==> src/rtl/ram_cmd_pkg.sv <==
// ==== ram_cmd_pkg : opcodes, FSM state type and command packing shared by ram_cmd blocks ====
// ==== Revision 1.0 ===========================================================================
`default_nettype none

package ram_cmd_pkg;

    localparam logic [1:0] OP_WR_ADDR = 2'b00;
    localparam logic [1:0] OP_WR_DATA = 2'b01;
    localparam logic [1:0] OP_RD_ADDR = 2'b10;
    localparam logic [1:0] OP_RD_DATA = 2'b11;

    typedef enum logic [2:0] {
        ST_IDLE    = 3'd0,
        ST_WR_ADDR = 3'd1,
        ST_WR_DATA = 3'd2,
        ST_RD_ADDR = 3'd3,
        ST_RD_CMD  = 3'd4,
        ST_RD_WAIT = 3'd5,
        ST_RESP    = 3'd6
    } state_t;

    function automatic logic [9:0] make_cmd(input logic [1:0] op, input logic [7:0] payload);
        return {op, payload};
    endfunction

endpackage

`default_nettype wire

==> src/rtl/ram_cmd_timer.sv <==
// ==== ram_cmd_timer : read-data wait counter with timeout compare ====
// ==== Revision 1.0 ===================================================
`default_nettype none

module ram_cmd_timer #(
    parameter int TIMEOUT_CYCLES = 16
) (
    input  logic clk,
    input  logic rst,
    input  logic clear,
    input  logic enable,
    output logic expired
);

    localparam logic [8:0] LIMIT = 9'(TIMEOUT_CYCLES);

    logic [7:0] count;

    always_ff @(posedge clk or posedge rst) begin
        if (rst) begin
            count <= 8'd0;
        end else if (clear) begin
            count <= 8'd0;
        end else if (enable && (count != 8'hFF)) begin
            count <= count + 8'd1;
        end
    end

    // Expiry is flagged in the cycle whose increment would make the count reach the limit.
    assign expired = enable && (({1'b0, count} + 9'd1) == LIMIT);

endmodule

`default_nettype wire

==> src/rtl/ram_cmd_master.sv <==
// ==== ram_cmd_master : host request to RAM command sequencer; err_cnt port with RAM_CMD_STATS_EN ====
// ==== Revision 1.0 ===================================================================================
`default_nettype none

module ram_cmd_master
    import ram_cmd_pkg::*;
#(
    parameter int TIMEOUT_CYCLES = 16
) (
    input  logic       clk,
    input  logic       rst,
    input  logic       req_valid,
    output logic       req_ready,
    input  logic       req_wr,
    input  logic [7:0] req_addr,
    input  logic [7:0] req_wdata,
    output logic       rx_valid,
    output logic [9:0] din,
    input  logic       tx_valid,
    input  logic [7:0] dout,
    output logic       rsp_valid,
    output logic [7:0] rsp_data,
    output logic       rsp_err
`ifdef RAM_CMD_STATS_EN
    ,
    output logic [7:0] err_cnt
`endif
);

    state_t     state;
    state_t     next_state;
    logic [7:0] addr_q;
    logic [7:0] wdata_q;
    logic       in_wait;
    logic       expired;
    logic       timeout_hit;

    assign in_wait     = (state == ST_RD_WAIT);
    assign timeout_hit = in_wait && !tx_valid && expired;

    ram_cmd_timer #(
        .TIMEOUT_CYCLES(TIMEOUT_CYCLES)
    ) u_timer (
        .clk    (clk),
        .rst    (rst),
        .clear  (!in_wait),
        .enable (in_wait),
        .expired(expired)
    );

    always_ff @(posedge clk or posedge rst) begin
        if (rst) begin
            state <= ST_IDLE;
        end else begin
            state <= next_state;
        end
    end

    always_comb begin
        next_state = state;
        rx_valid   = 1'b0;
        din        = 10'h000;
        case (state)
            ST_IDLE: begin
                if (req_valid) begin
                    next_state = req_wr ? ST_WR_ADDR : ST_RD_ADDR;
                end
            end
            ST_WR_ADDR: begin
                rx_valid   = 1'b1;
                din        = make_cmd(OP_WR_ADDR, addr_q);
                next_state = ST_WR_DATA;
            end
            ST_WR_DATA: begin
                rx_valid   = 1'b1;
                din        = make_cmd(OP_WR_DATA, wdata_q);
                next_state = ST_RESP;
            end
            ST_RD_ADDR: begin
                rx_valid   = 1'b1;
                din        = make_cmd(OP_RD_ADDR, addr_q);
                next_state = ST_RD_CMD;
            end
            ST_RD_CMD: begin
                rx_valid   = 1'b1;
                din        = make_cmd(OP_RD_DATA, 8'h00);
                next_state = ST_RD_WAIT;
            end
            ST_RD_WAIT: begin
                if (tx_valid || expired) begin
                    next_state = ST_RESP;
                end
            end
            ST_RESP: begin
                next_state = ST_IDLE;
            end
            default: begin
                next_state = ST_IDLE;
            end
        endcase
    end

    // Response fields are non-zero only during RESP; they are cleared on the way back to IDLE.
    always_ff @(posedge clk or posedge rst) begin
        if (rst) begin
            addr_q   <= 8'h00;
            wdata_q  <= 8'h00;
            rsp_data <= 8'h00;
            rsp_err  <= 1'b0;
        end else begin
            if (state == ST_IDLE) begin
                addr_q  <= req_addr;
                wdata_q <= req_wr ? req_wdata : 8'h00;
            end
            if (in_wait) begin
                if (tx_valid) begin
                    rsp_data <= dout;
                    rsp_err  <= 1'b0;
                end else if (expired) begin
                    rsp_data <= 8'h00;
                    rsp_err  <= 1'b1;
                end
            end
            if (state == ST_RESP) begin
                rsp_data <= 8'h00;
                rsp_err  <= 1'b0;
            end
        end
    end

    assign rsp_valid = (state == ST_RESP);
    assign req_ready = (state == ST_IDLE) && !rst;

`ifdef RAM_CMD_STATS_EN
    always_ff @(posedge clk or posedge rst) begin
        if (rst) begin
            err_cnt <= 8'h00;
        end else if (timeout_hit && (err_cnt != 8'hFF)) begin
            err_cnt <= err_cnt + 8'd1;
        end
    end
`else
    logic unused_timeout;
    assign unused_timeout = timeout_hit;
`endif

endmodule

`default_nettype wire
==> config.mk <==
export PLATFORM = asap7
export DESIGN_NAME = ram_cmd_master
export DESIGN_NICKNAME = d
export VERILOG_FILES = /design/src/rtl/ram_cmd_pkg.sv /design/src/rtl/ram_cmd_timer.sv /design/src/rtl/ram_cmd_master.sv
export SDC_FILE = /design/constraint.sdc
export NUM_CORES = 1
export LEC_CHECK = 0
export BUFFER_PORTS_ARGS = -buffer_cell BUFx4_ASAP7_75t_R
export CORE_MARGIN = 0.75
export CORE_UTILIZATION = 45
export CORNER = BC
export CTS_BUF_LIST = BUFx2_ASAP7_75t_R BUFx4_ASAP7_75t_R BUFx8_ASAP7_75t_R
export CTS_CLUSTER_DIAMETER = 50
export DETAILED_ROUTE_END_ITERATION = 10
export PLACE_DENSITY = 0.75
export SKIP_CTS_REPAIR_TIMING = 1
export SYNTH_ARGS = -nofsm -noshare
export SYNTH_HDL_FRONTEND = slang
export SYNTH_SLANG_ARGS = --single-unit
==> constraint.sdc <==
# times in ps, capacitances in fF
create_clock -name clk -period 280 [get_ports clk]
set_clock_uncertainty 5 [all_clocks]
set_input_delay 56 -clock clk [delete_from_list [all_inputs] [get_ports clk]]
set_output_delay 56 -clock clk [all_outputs]
set_load 2 [all_outputs]
==> results of run 1 <==
final timing paths:
kind / startpoint / endpoint / cells past startpoint
min in group asynchronous: rst / addr_q[0]$_DFFE_PP0P_ / 3
worst max register to register: u_timer.count[0]$_DFFE_PP0P_ / state[1]$_DFFE_PP0P_ / 5
max in group asynchronous: rst / u_timer.count[7]$_DFFE_PP0P_ / 3
worst min-delay path: req_wdata[5] / wdata_q[5]$_DFFE_PP0P_ / 2
worst min register to register: rsp_err$_DFFE_PP0P_ / rsp_err$_DFFE_PP0P_ / 1
worst max-delay path: state[1]$_DFFE_PP0P_ / din[4] / 3
registers in the layout, summed over array words and instances (netlist names):
name	cells
addr_q	8
u_timer.count	8
wdata_q	8
state	3
rsp_err	1
rsp_data	8
logic make-up (layout without fill, tap and decap cells):
| family | Yosys count | after routing |
|---|---|---|
| buf+inv | 39 | 89 |
| compound gates | 50 | 50 |
| flops | 36 | 36 |
| simple gates | 42 | 42 |
| xor+xnor | 5 | 5 |
| other cells | 1 | 36 |
power breakdown:
group	switching [mW]	total, mW	internal (mW)
logic	0.238	0.518	0.280
registers	0.0544	0.328	0.274
clock network	0.0608	0.0906	0.0299
placed cells by master (no fill, tap or decap):
| cell type | netlist | layout |
|---|---|---|
| BUFx4 | 0 | 50 |
| DFFASRHQNx1 | 36 | 36 |
| TIEHIx1 | 1 | 36 |
| INVx1 | 28 | 28 |
| NAND2x1 | 12 | 12 |
| AND3x1 | 9 | 9 |
| AO21x1 | 9 | 9 |
| OA21x2 | 9 | 9 |
| AO22x1 | 8 | 8 |
| OAI22x1 | 8 | 8 |
| AO221x2 | 7 | 7 |
| OR3x1 | 6 | 6 |
| BUFx2 | 9 | 6 |
| OAI21x1 | 4 | 4 |
| XNOR2x2 | 4 | 4 |
| BUFx3 | 1 | 4 |
| AND2x2 | 3 | 3 |
| OR4x1 | 2 | 2 |
| OR5x1 | 2 | 2 |
| AOI211x1 | 2 | 2 |
| OA211x2 | 2 | 2 |
| NOR2x1 | 2 | 2 |
| AND4x1 | 2 | 2 |
| AND3x2 | 1 | 1 |
| AO32x1 | 1 | 1 |
| XOR2x2 | 1 | 1 |
| OR2x2 | 1 | 1 |
| NAND3x1 | 1 | 1 |
| NOR3x1 | 1 | 1 |
| INVx2 | 0 | 1 |
routing by layer:
metal | GRT usage, % | share of wire, % | wire (µm)
M7 | 0 | 0 | 0
M3 | 15.9 | 50 | 250
M4 | 3.00 | 9.0 | 45
M2 | 15.8 | 37 | 187
M6 | 0 | 0 | 0
M5 | 2.39 | 3.2 | 16
through the flow:
step,std cells,instance area [µm²],util [%]
after floorplan,208,28.3,-
after global placement,307,34.5,59.5
after detailed placement,307,34.5,59.5
after CTS,314,35.0,60.4
after global routing,314,35.0,60.4
final,314,35.0,60.4
layout make-up:
| class | instances | area (µm²) | area share (%) |
|---|---|---|---|
| Clock buffer | 6 | 0.437 | 1.25 |
| Clock inverter | 1 | 0.0583 | 0.167 |
| Inverter | 28 | 1.22 | 3.50 |
| Multi-Input combinational cell | 97 | 11.0 | 31.3 |
| Sequential cell | 36 | 13.6 | 39.0 |
| Tap cell | 56 | 1.63 | 4.67 |
| Tie cell | 36 | 1.57 | 4.50 |
| Timing Repair Buffer | 54 | 5.45 | 15.6 |
critical path: cells and delay by family, from the launching register on:
family	cells	cell delay, ps
DFF	1	68
AOI/OAI and AO/OA	1	18
and+or+nand+nor	1	58
buffers and inverters	1	23
==> flow_summary.json, run 1 <==
{
  "htree_levels": 2,
  "nNetsFinal": 287,
  "synth_top_cell_area_share_pct": 51.0,
  "synth-adder-area-share_pct": 0,
  "crit_path_top_delay_cell": "DFFASRHQNx1",
  "die_y_um": 9.21,
  "fin_hold_ws_ps": 28.5,
  "cp.required_ps": 219,
  "io-pin-count": 51,
  "synth_cell_type_count": 29,
  "synth-seq-cells": 36,
  "drt-initial-drc-count": 43,
  "synthXorXnorAreaFrac_pct": 3.00,
  "num-fill-cells": 325,
  "gp_congestion": 0.516,
  "cts.sinks": 36,
  "cap_viol_max_count": 0,
  "ys_warn_count": 1,
  "start_util_pct": 46.2,
  "grt_usage_pct": 7.61,
  "clk_latency_ps": 37,
  "syn_to_final_growth_pct": 30.7,
  "num_rows": 28,
  "ant_nets": 0,
  "status": "completed",
  "synthTopCellsByArea": "DFFASRHQNx1, INVx1, OAI22x1",
  "io_buffer_count": 50,
  "grt_max_degree": 37,
  "die_w_um": 9.21,
  "p_per_area_nw_per_um2": 26800,
  "hold_viol_final": 0,
  "setup_violations": 0,
  "peakVddDrop_mv": 4.94,
  "first_pass_iters": 4,
  "clk_pin_slew_ps": 23,
  "clockRootBuffer": "BUFx2",
  "worst_slew_pin_slew_ps": 81.0,
  "cts_buffers": 5,
  "routed-via-count": 1896,
  "fin_crit_ps": 268,
  "dieArea_um2": 84.9,
  "cp_max_fo": 10,
  "pre_cts_ws_ps": 55.0,
  "rsz0062_at_grt": "no",
  "diodes": 0,
  "fp.coreArea_um2": 58.0,
  "yosysMostFrequentCell": "DFFASRHQNx1",
  "p_leak_nw": 16.0,
  "worst_setup_path_end_kind": "output port",
  "wl_per_cell_um": 1.59,
  "post-dp-hpwl_um": 361,
  "synth_compound_area_share_pct": 23.2,
  "period_share_pct": 95.7,
  "via_per_inst": 6.04,
  "cts_tree": "built",
  "yosysTopAreaCell": "DFFASRHQNx1",
  "max_stage_delay_ps": 68,
  "async_flop_share_pct": 100,
  "synthTopCellsByCount": "DFFASRHQNx1, INVx1, NAND2x1",
  "drcViolationCount": 0,
  "hold_path_class": "primary input to flip-flop",
  "grt_pass1_wl_um": 838,
  "overflow": 0,
  "cts.path.max_buffers": 2,
  "r2r_setup_slack_ps": 54,
  "totalWireLength_um": 499,
  "syn-cell-area_um2": 26.8,
  "syn_area_per_cell_um2": 0.155,
  "cp-start-kind": "flip-flop",
  "drive_gt1_share_pct": 34.5,
  "synth_top_flop_cell": "DFFASRHQNx1",
  "setup-tns-final_ps": 0,
  "finalPower_uw": 937,
  "first_global_vias": 1877,
  "relSlewSlack_pct": 74.7,
  "synth-simple-area-share_pct": 14.8,
  "crit_chain": "OR3x1 -> OAI22x1 -> BUFx4",
  "fmax_mhz": 3730,
  "worst_ep_arrival_time_ps": 207,
  "synth_comb_area_leader": "compound AO/OA/AOI/OAI gates",
  "synthCells": 173,
  "criticalPathCategory": "flip-flop to output port",
  "worst_slack_ps": 12.1,
  "yosysSeqAreaShare_pct": 51.0,
  "drv_slew": 0
}
(Power assumes the default switching activity.)
==> inputs of run 2 (changes only) <==
--- a/config.mk
+++ b/config.mk
@@ -6,13 +6,16 @@
 export NUM_CORES = 1
 export LEC_CHECK = 0
 export BUFFER_PORTS_ARGS = -buffer_cell BUFx4_ASAP7_75t_R
+export CELL_PAD_IN_SITES_DETAIL_PLACEMENT = 0
+export CELL_PAD_IN_SITES_GLOBAL_PLACEMENT = 1
 export CORE_MARGIN = 0.75
-export CORE_UTILIZATION = 45
+export CORE_UTILIZATION = 44
 export CORNER = BC
 export CTS_BUF_LIST = BUFx2_ASAP7_75t_R BUFx4_ASAP7_75t_R BUFx8_ASAP7_75t_R
 export CTS_CLUSTER_DIAMETER = 50
 export DETAILED_ROUTE_END_ITERATION = 10
-export PLACE_DENSITY = 0.75
+export GPL_TIMING_DRIVEN = 0
+export PLACE_DENSITY = 0.87
 export SKIP_CTS_REPAIR_TIMING = 1
 export SYNTH_ARGS = -nofsm -noshare
 export SYNTH_HDL_FRONTEND = slang
==> flow_summary.json, run 2 (same netlist as run 1, synthesis figures left out) <==
{
  "status": "completed",
  "p_per_area_nw_per_um2": 27400,
  "io_buffer_count": 50,
  "clockRootBuffer": "BUFx2",
  "num_rows": 28,
  "rsz0062_at_grt": "no",
  "cp.required_ps": 219,
  "nNetsFinal": 293,
  "die_y_um": 9.30,
  "io-pin-count": 51,
  "overflow": 0,
  "worst_slew_pin_slew_ps": 224,
  "syn_to_final_growth_pct": 33.4,
  "cts_buffers": 5,
  "pre_cts_ws_ps": 40.7,
  "gp_congestion": 0.532,
  "worst_ep_arrival_time_ps": 204,
  "hold_viol_final": 0,
  "final_common_cell": "BUFx4",
  "setup-tns-final_ps": 0,
  "p_leak_nw": 16.8,
  "die_w_um": 9.30,
  "clk_pin_slew_ps": 23,
  "htree_levels": 2,
  "cp_max_fo": 8,
  "hp-start": "req_wdata[1]",
  "grt_pass1_wl_um": 849,
  "hold_path_class": "primary input to flip-flop",
  "worst_slack_ps": 14.8,
  "fmax_mhz": 3770,
  "cts_tree": "built",
  "dieArea_um2": 86.5,
  "hold_depth": 2,
  "wl_per_cell_um": 1.56,
  "grt_usage_pct": 7.66,
  "clk_latency_ps": 37,
  "peakVddDrop_mv": 5.14,
  "drt-initial-drc-count": 27,
  "drcViolationCount": 0,
  "first_global_vias": 1931,
  "worst_setup_path_end_kind": "output port",
  "routed-via-count": 1953,
  "post-dp-hpwl_um": 375,
  "cts.path.max_buffers": 2,
  "period_share_pct": 94.7,
  "drive_gt1_share_pct": 36.4,
  "cts.sinks": 36,
  "cap_viol_max_count": 0,
  "fin_util_pct": 60.7,
  "grt_max_degree": 37,
  "first_pass_iters": 3,
  "fin_crit_ps": 265,
  "cp-start-kind": "flip-flop",
  "r2r-start": "u_timer.count[1]$_DFFE_PP0P_",
  "setup_violations": 0,
  "start_util_pct": 45.5,
  "hold_end": "wdata_q[1]$_DFFE_PP0P_",
  "reg2reg_to": "state[1]$_DFFE_PP0P_",
  "mostFrequentLayoutCells": "BUFx4, DFFASRHQNx1, TIEHIx1, INVx1",
  "reg2reg_depth": 5,
  "ant_nets": 0,
  "relSlewSlack_pct": 30.1,
  "finalPower_uw": 979,
  "totalWireLength_um": 498,
  "via_per_inst": 6.10,
  "drv_slew": 0,
  "criticalPathCategory": "flip-flop to output port",
  "r2r_setup_slack_ps": 55,
  "fp.coreArea_um2": 58.8,
  "diodes": 0
}
-- run 2: layer usage --
layer	up-vias	track usage (%)	routed length (µm)
M4	45	2.91	39
M6	0	0	0
M1	741	-	-
M2	1070	16.5	191
M5	0	3.54	32
M7	-	0	0
M3	97	14.7	236
-- run 2: per-stage QoR --
step	hold WS, ps	instance area, µm²	std cells
after floorplan	37.0	28.3	208
after global placement	38.8	35.0	314
after detailed placement	39.3	35.0	314
after CTS	26.8	35.8	321
after global routing	24.8	35.7	320
final	27.7	35.7	320
-- run 2: how the worst max path moves through the flow --
| stage | slack [ps] | end | startpoint | cells after the start |
|---|---|---|---|---|
| 6_report | 15 | din[3] | state[0]$_DFFE_PP0P_ | 6 |
| 4_1_cts | -4 | req_ready | state[1]$_DFFE_PP0P_ | 7 |
| 2_1_floorplan | 67 | req_ready | state[1]$_DFFE_PP0P_ | 6 |
| 3_5_place_dp | 41 | req_ready | state[1]$_DFFE_PP0P_ | 7 |
| 5_1_grt | 5 | din[1] | state[0]$_DFFE_PP0P_ | 6 |
| 3_3_place_gp | 41 | req_ready | state[1]$_DFFE_PP0P_ | 7 |
-- run 2: critical path, stage by stage (launching register included) --
cell,delay [ps]
DFFASRHQNx1,41
BUFx2,22
INVx2,14
OR3x1,22
BUFx2,27
OAI22x1,14
BUFx4,22
-- run 2: power breakdown --
part           internal, mW  total [mW]  leakage [nW]  switching, mW
Clock                0.0561       0.118         0.522         0.0616
Combinational         0.293       0.543          12.2          0.251
Sequential            0.274       0.317          4.08         0.0432
-- run 2: cell type report --
| type | count | area (µm²) |
|---|---|---|
| tie | 36 | 1.57 |
| inverter | 28 | 1.24 |
| clock buffer | 7 | 0.714 |
| sequential | 36 | 13.6 |
| multi-input combinational | 97 | 11.0 |
| fill | 334 | 23.1 |
| timing repair buffer | 50 | 5.10 |
| tap | 56 | 1.63 |
| buffer | 10 | 0.831 |
==> inputs of run 3 (changes only) <==
--- a/config.mk
+++ b/config.mk
@@ -5,6 +5,7 @@
 export SDC_FILE = /design/constraint.sdc
 export NUM_CORES = 1
 export LEC_CHECK = 0
+export ABC_AREA = 1
 export BUFFER_PORTS_ARGS = -buffer_cell BUFx4_ASAP7_75t_R
 export CELL_PAD_IN_SITES_DETAIL_PLACEMENT = 0
 export CELL_PAD_IN_SITES_GLOBAL_PLACEMENT = 1
==> flow_summary.json, run 3 <==
{
  "status": "completed",
  "criticalPathCategory": "flip-flop to output port",
  "period_share_pct": 95.8,
  "hold_viol_final": 0,
  "setup_violations": 0,
  "io-pin-count": 51,
  "synthTopCellsByCount": "DFFASRHQNx1, INVx1, AO21x1",
  "dieArea_um2": 90.1,
  "syn-cell-area_um2": 28.1,
  "cp-start-kind": "flip-flop",
  "synthCells": 192,
  "grt_usage_pct": 7.41,
  "fin_cells": 345,
  "max_stage_delay_ps": 42,
  "cts_buffers": 5,
  "first_global_vias": 1914,
  "worst_slack_ps": 11.7,
  "io_buffer_count": 50,
  "synth-seq-cells": 36,
  "p_per_area_nw_per_um2": 23800,
  "cts_tree": "built",
  "worst_ep_arrival_time_ps": 207,
  "drive_gt1_share_pct": 31.0,
  "ys_warn_count": 1,
  "clk_pin_slew_ps": 27,
  "first_pass_iters": 3,
  "r2r_setup_slack_ps": 69,
  "hold_depth": 2,
  "async_flop_share_pct": 100,
  "cp.required_ps": 219,
  "routed-via-count": 2002,
  "hold_path_class": "primary input to flip-flop",
  "cap_viol_max_count": 0,
  "yosysSeqAreaShare_pct": 48.6,
  "worst_slew_pin_slew_ps": 224,
  "gp_congestion": 0.546,
  "synthTopCellsByArea": "DFFASRHQNx1, INVx1, AO21x1",
  "relSlewSlack_pct": 29.9,
  "reg2reg_depth": 7,
  "cts.sinks": 36,
  "syn_area_per_cell_um2": 0.146,
  "num_rows": 29,
  "ant_nets": 0,
  "cts.path.max_buffers": 2,
  "yosysTopAreaCell": "DFFASRHQNx1",
  "crit_path_top_delay_cell": "DFFASRHQNx1",
  "cp_max_fo": 10,
  "start_util_pct": 45.2,
  "grt.m4_usage_pct": 2.53,
  "grt_pass1_wl_um": 832,
  "dp_cells": 335,
  "post-dp-hpwl_um": 383,
  "clk_latency_ps": 39,
  "grt-busiest-layer": "M2",
  "peakVddDrop_mv": 5.29,
  "fp.coreArea_um2": 62.2,
  "overflow": 0,
  "worst_setup_path_end_kind": "output port",
  "diodes": 0,
  "place_area_um2": 36.4,
  "fin_crit_ps": 268,
  "clockRootBuffer": "BUFx2",
  "p_leak_nw": 17.4,
  "nNetsFinal": 315,
  "die_w_um": 9.49,
  "syn_to_final_growth_pct": 32.5,
  "die_y_um": 9.49,
  "gr-usage-m3_pct": 13.2,
  "drt-m2-wl_um": 207,
  "via_per_inst": 5.80,
  "wl_per_cell_um": 1.48,
  "crit_chain": "BUFx3 -> AND2x2 -> NAND2x2 -> BUFx3 -> NOR2x1 -> BUFx4",
  "drt-initial-drc-count": 39,
  "drv_slew": 0,
  "htree_levels": 2,
  "finalPower_uw": 885,
  "synth_top_cell_area_share_pct": 48.6,
  "fmax_mhz": 3730,
  "m3WireLength_um": 227,
  "setup-tns-final_ps": 0,
  "synth_top_flop_cell": "DFFASRHQNx1",
  "synth_cell_type_count": 25,
  "use_m2_pct": 17.7,
  "route.m4.wl_um": 45,
  "grt_max_degree": 37,
  "final_area_um2": 37.2,
  "mostFrequentLayoutCells": "BUFx4, DFFASRHQNx1, TIEHIx1, INVx1, AO21x1",
  "drcViolationCount": 0,
  "totalWireLength_um": 511,
  "rsz0062_at_grt": "no",
  "critPathMostFrequentCell": "BUFx3",
  "final_common_cell": "BUFx4",
  "pre_cts_ws_ps": 47.9,
  "yosysMostFrequentCell": "DFFASRHQNx1"
}
run 3: changes by cell type after synthesis, sizes merged, moves of 6 or more:
cell	change
NOR2	+13
INV	+10
OA21	-9
AO21	+8
OAI21	+8
OAI22	-8
AO221	-7
AO32	+7
BUF	-6
OR3	-6
run 3: metal layers:
metal / part of all wire [%] / vias up
M1: - / 778
M2: 41 / 1075
M3: 44 / 118
M4: 8.8 / 31
M5: 5.9 / 0
M6: 0 / 0
M7: 0 / -
run 3: kinds of logic after synthesis:
kind of cell	Yosys count	share of synthesized area, %
simple gates	53	19.3
compound gates	52	20.4
buf+inv	43	7.63
flops	36	48.6
xor+xnor	7	4.00
other cells	1	0.156
run 3: path summary, 6_finish.rpt:
kind	startpoint	endpoint
min reg2reg	rsp_data[0]$_DFFE_PP0P_	rsp_data[0]$_DFFE_PP0P_
min	req_wdata[6]	wdata_q[6]$_DFFE_PP0P_
max reg2reg	state[1]$_DFFE_PP0P_	rsp_data[2]$_DFFE_PP0P_
max	state[0]$_DFFE_PP0P_	req_ready
min in group asynchronous	rst	addr_q[6]$_DFFE_PP0P_
max in group asynchronous	rst	u_timer.count[7]$_DFFE_PP0P_
run 3: per-stage QoR:
step	hold WS (ps)	utilization, %
floorplan	31.9	-
global placement	32.7	58.6
detailed placement	33.1	58.6
CTS	25.2	59.5
global route	23.2	59.9
finish	26.0	59.9
run 3: layout make-up:
| class | count | area [µm²] |
|---|---|---|
| Fill cell | 345 | 24.9 |
| Inverter | 38 | 1.74 |
| Clock buffer | 5 | 0.365 |
| Sequential cell | 36 | 13.6 |
| Multi-Input combinational cell | 112 | 12.3 |
| Timing Repair Buffer | 52 | 5.28 |
| Clock inverter | 3 | 0.219 |
| Tap cell | 58 | 1.69 |
| Buffer | 5 | 0.408 |
| Tie cell | 36 | 1.57 |
run 3: critical path, delay by kind of cell, from the launching register on:
| family | cells | cell delay, ps |
|---|---|---|
| buffers and inverters | 3 | 64 |
| AND/OR/NAND/NOR | 3 | 57 |
| flip-flops | 1 | 42 |
run 3: where the power goes:
part	internal, mW	leakage, nW	switching [mW]	total [mW]
Clock	0.0297	0.364	0.0692	0.0988
Sequential	0.266	3.88	0.0431	0.309
Combinational	0.235	13.2	0.243	0.478
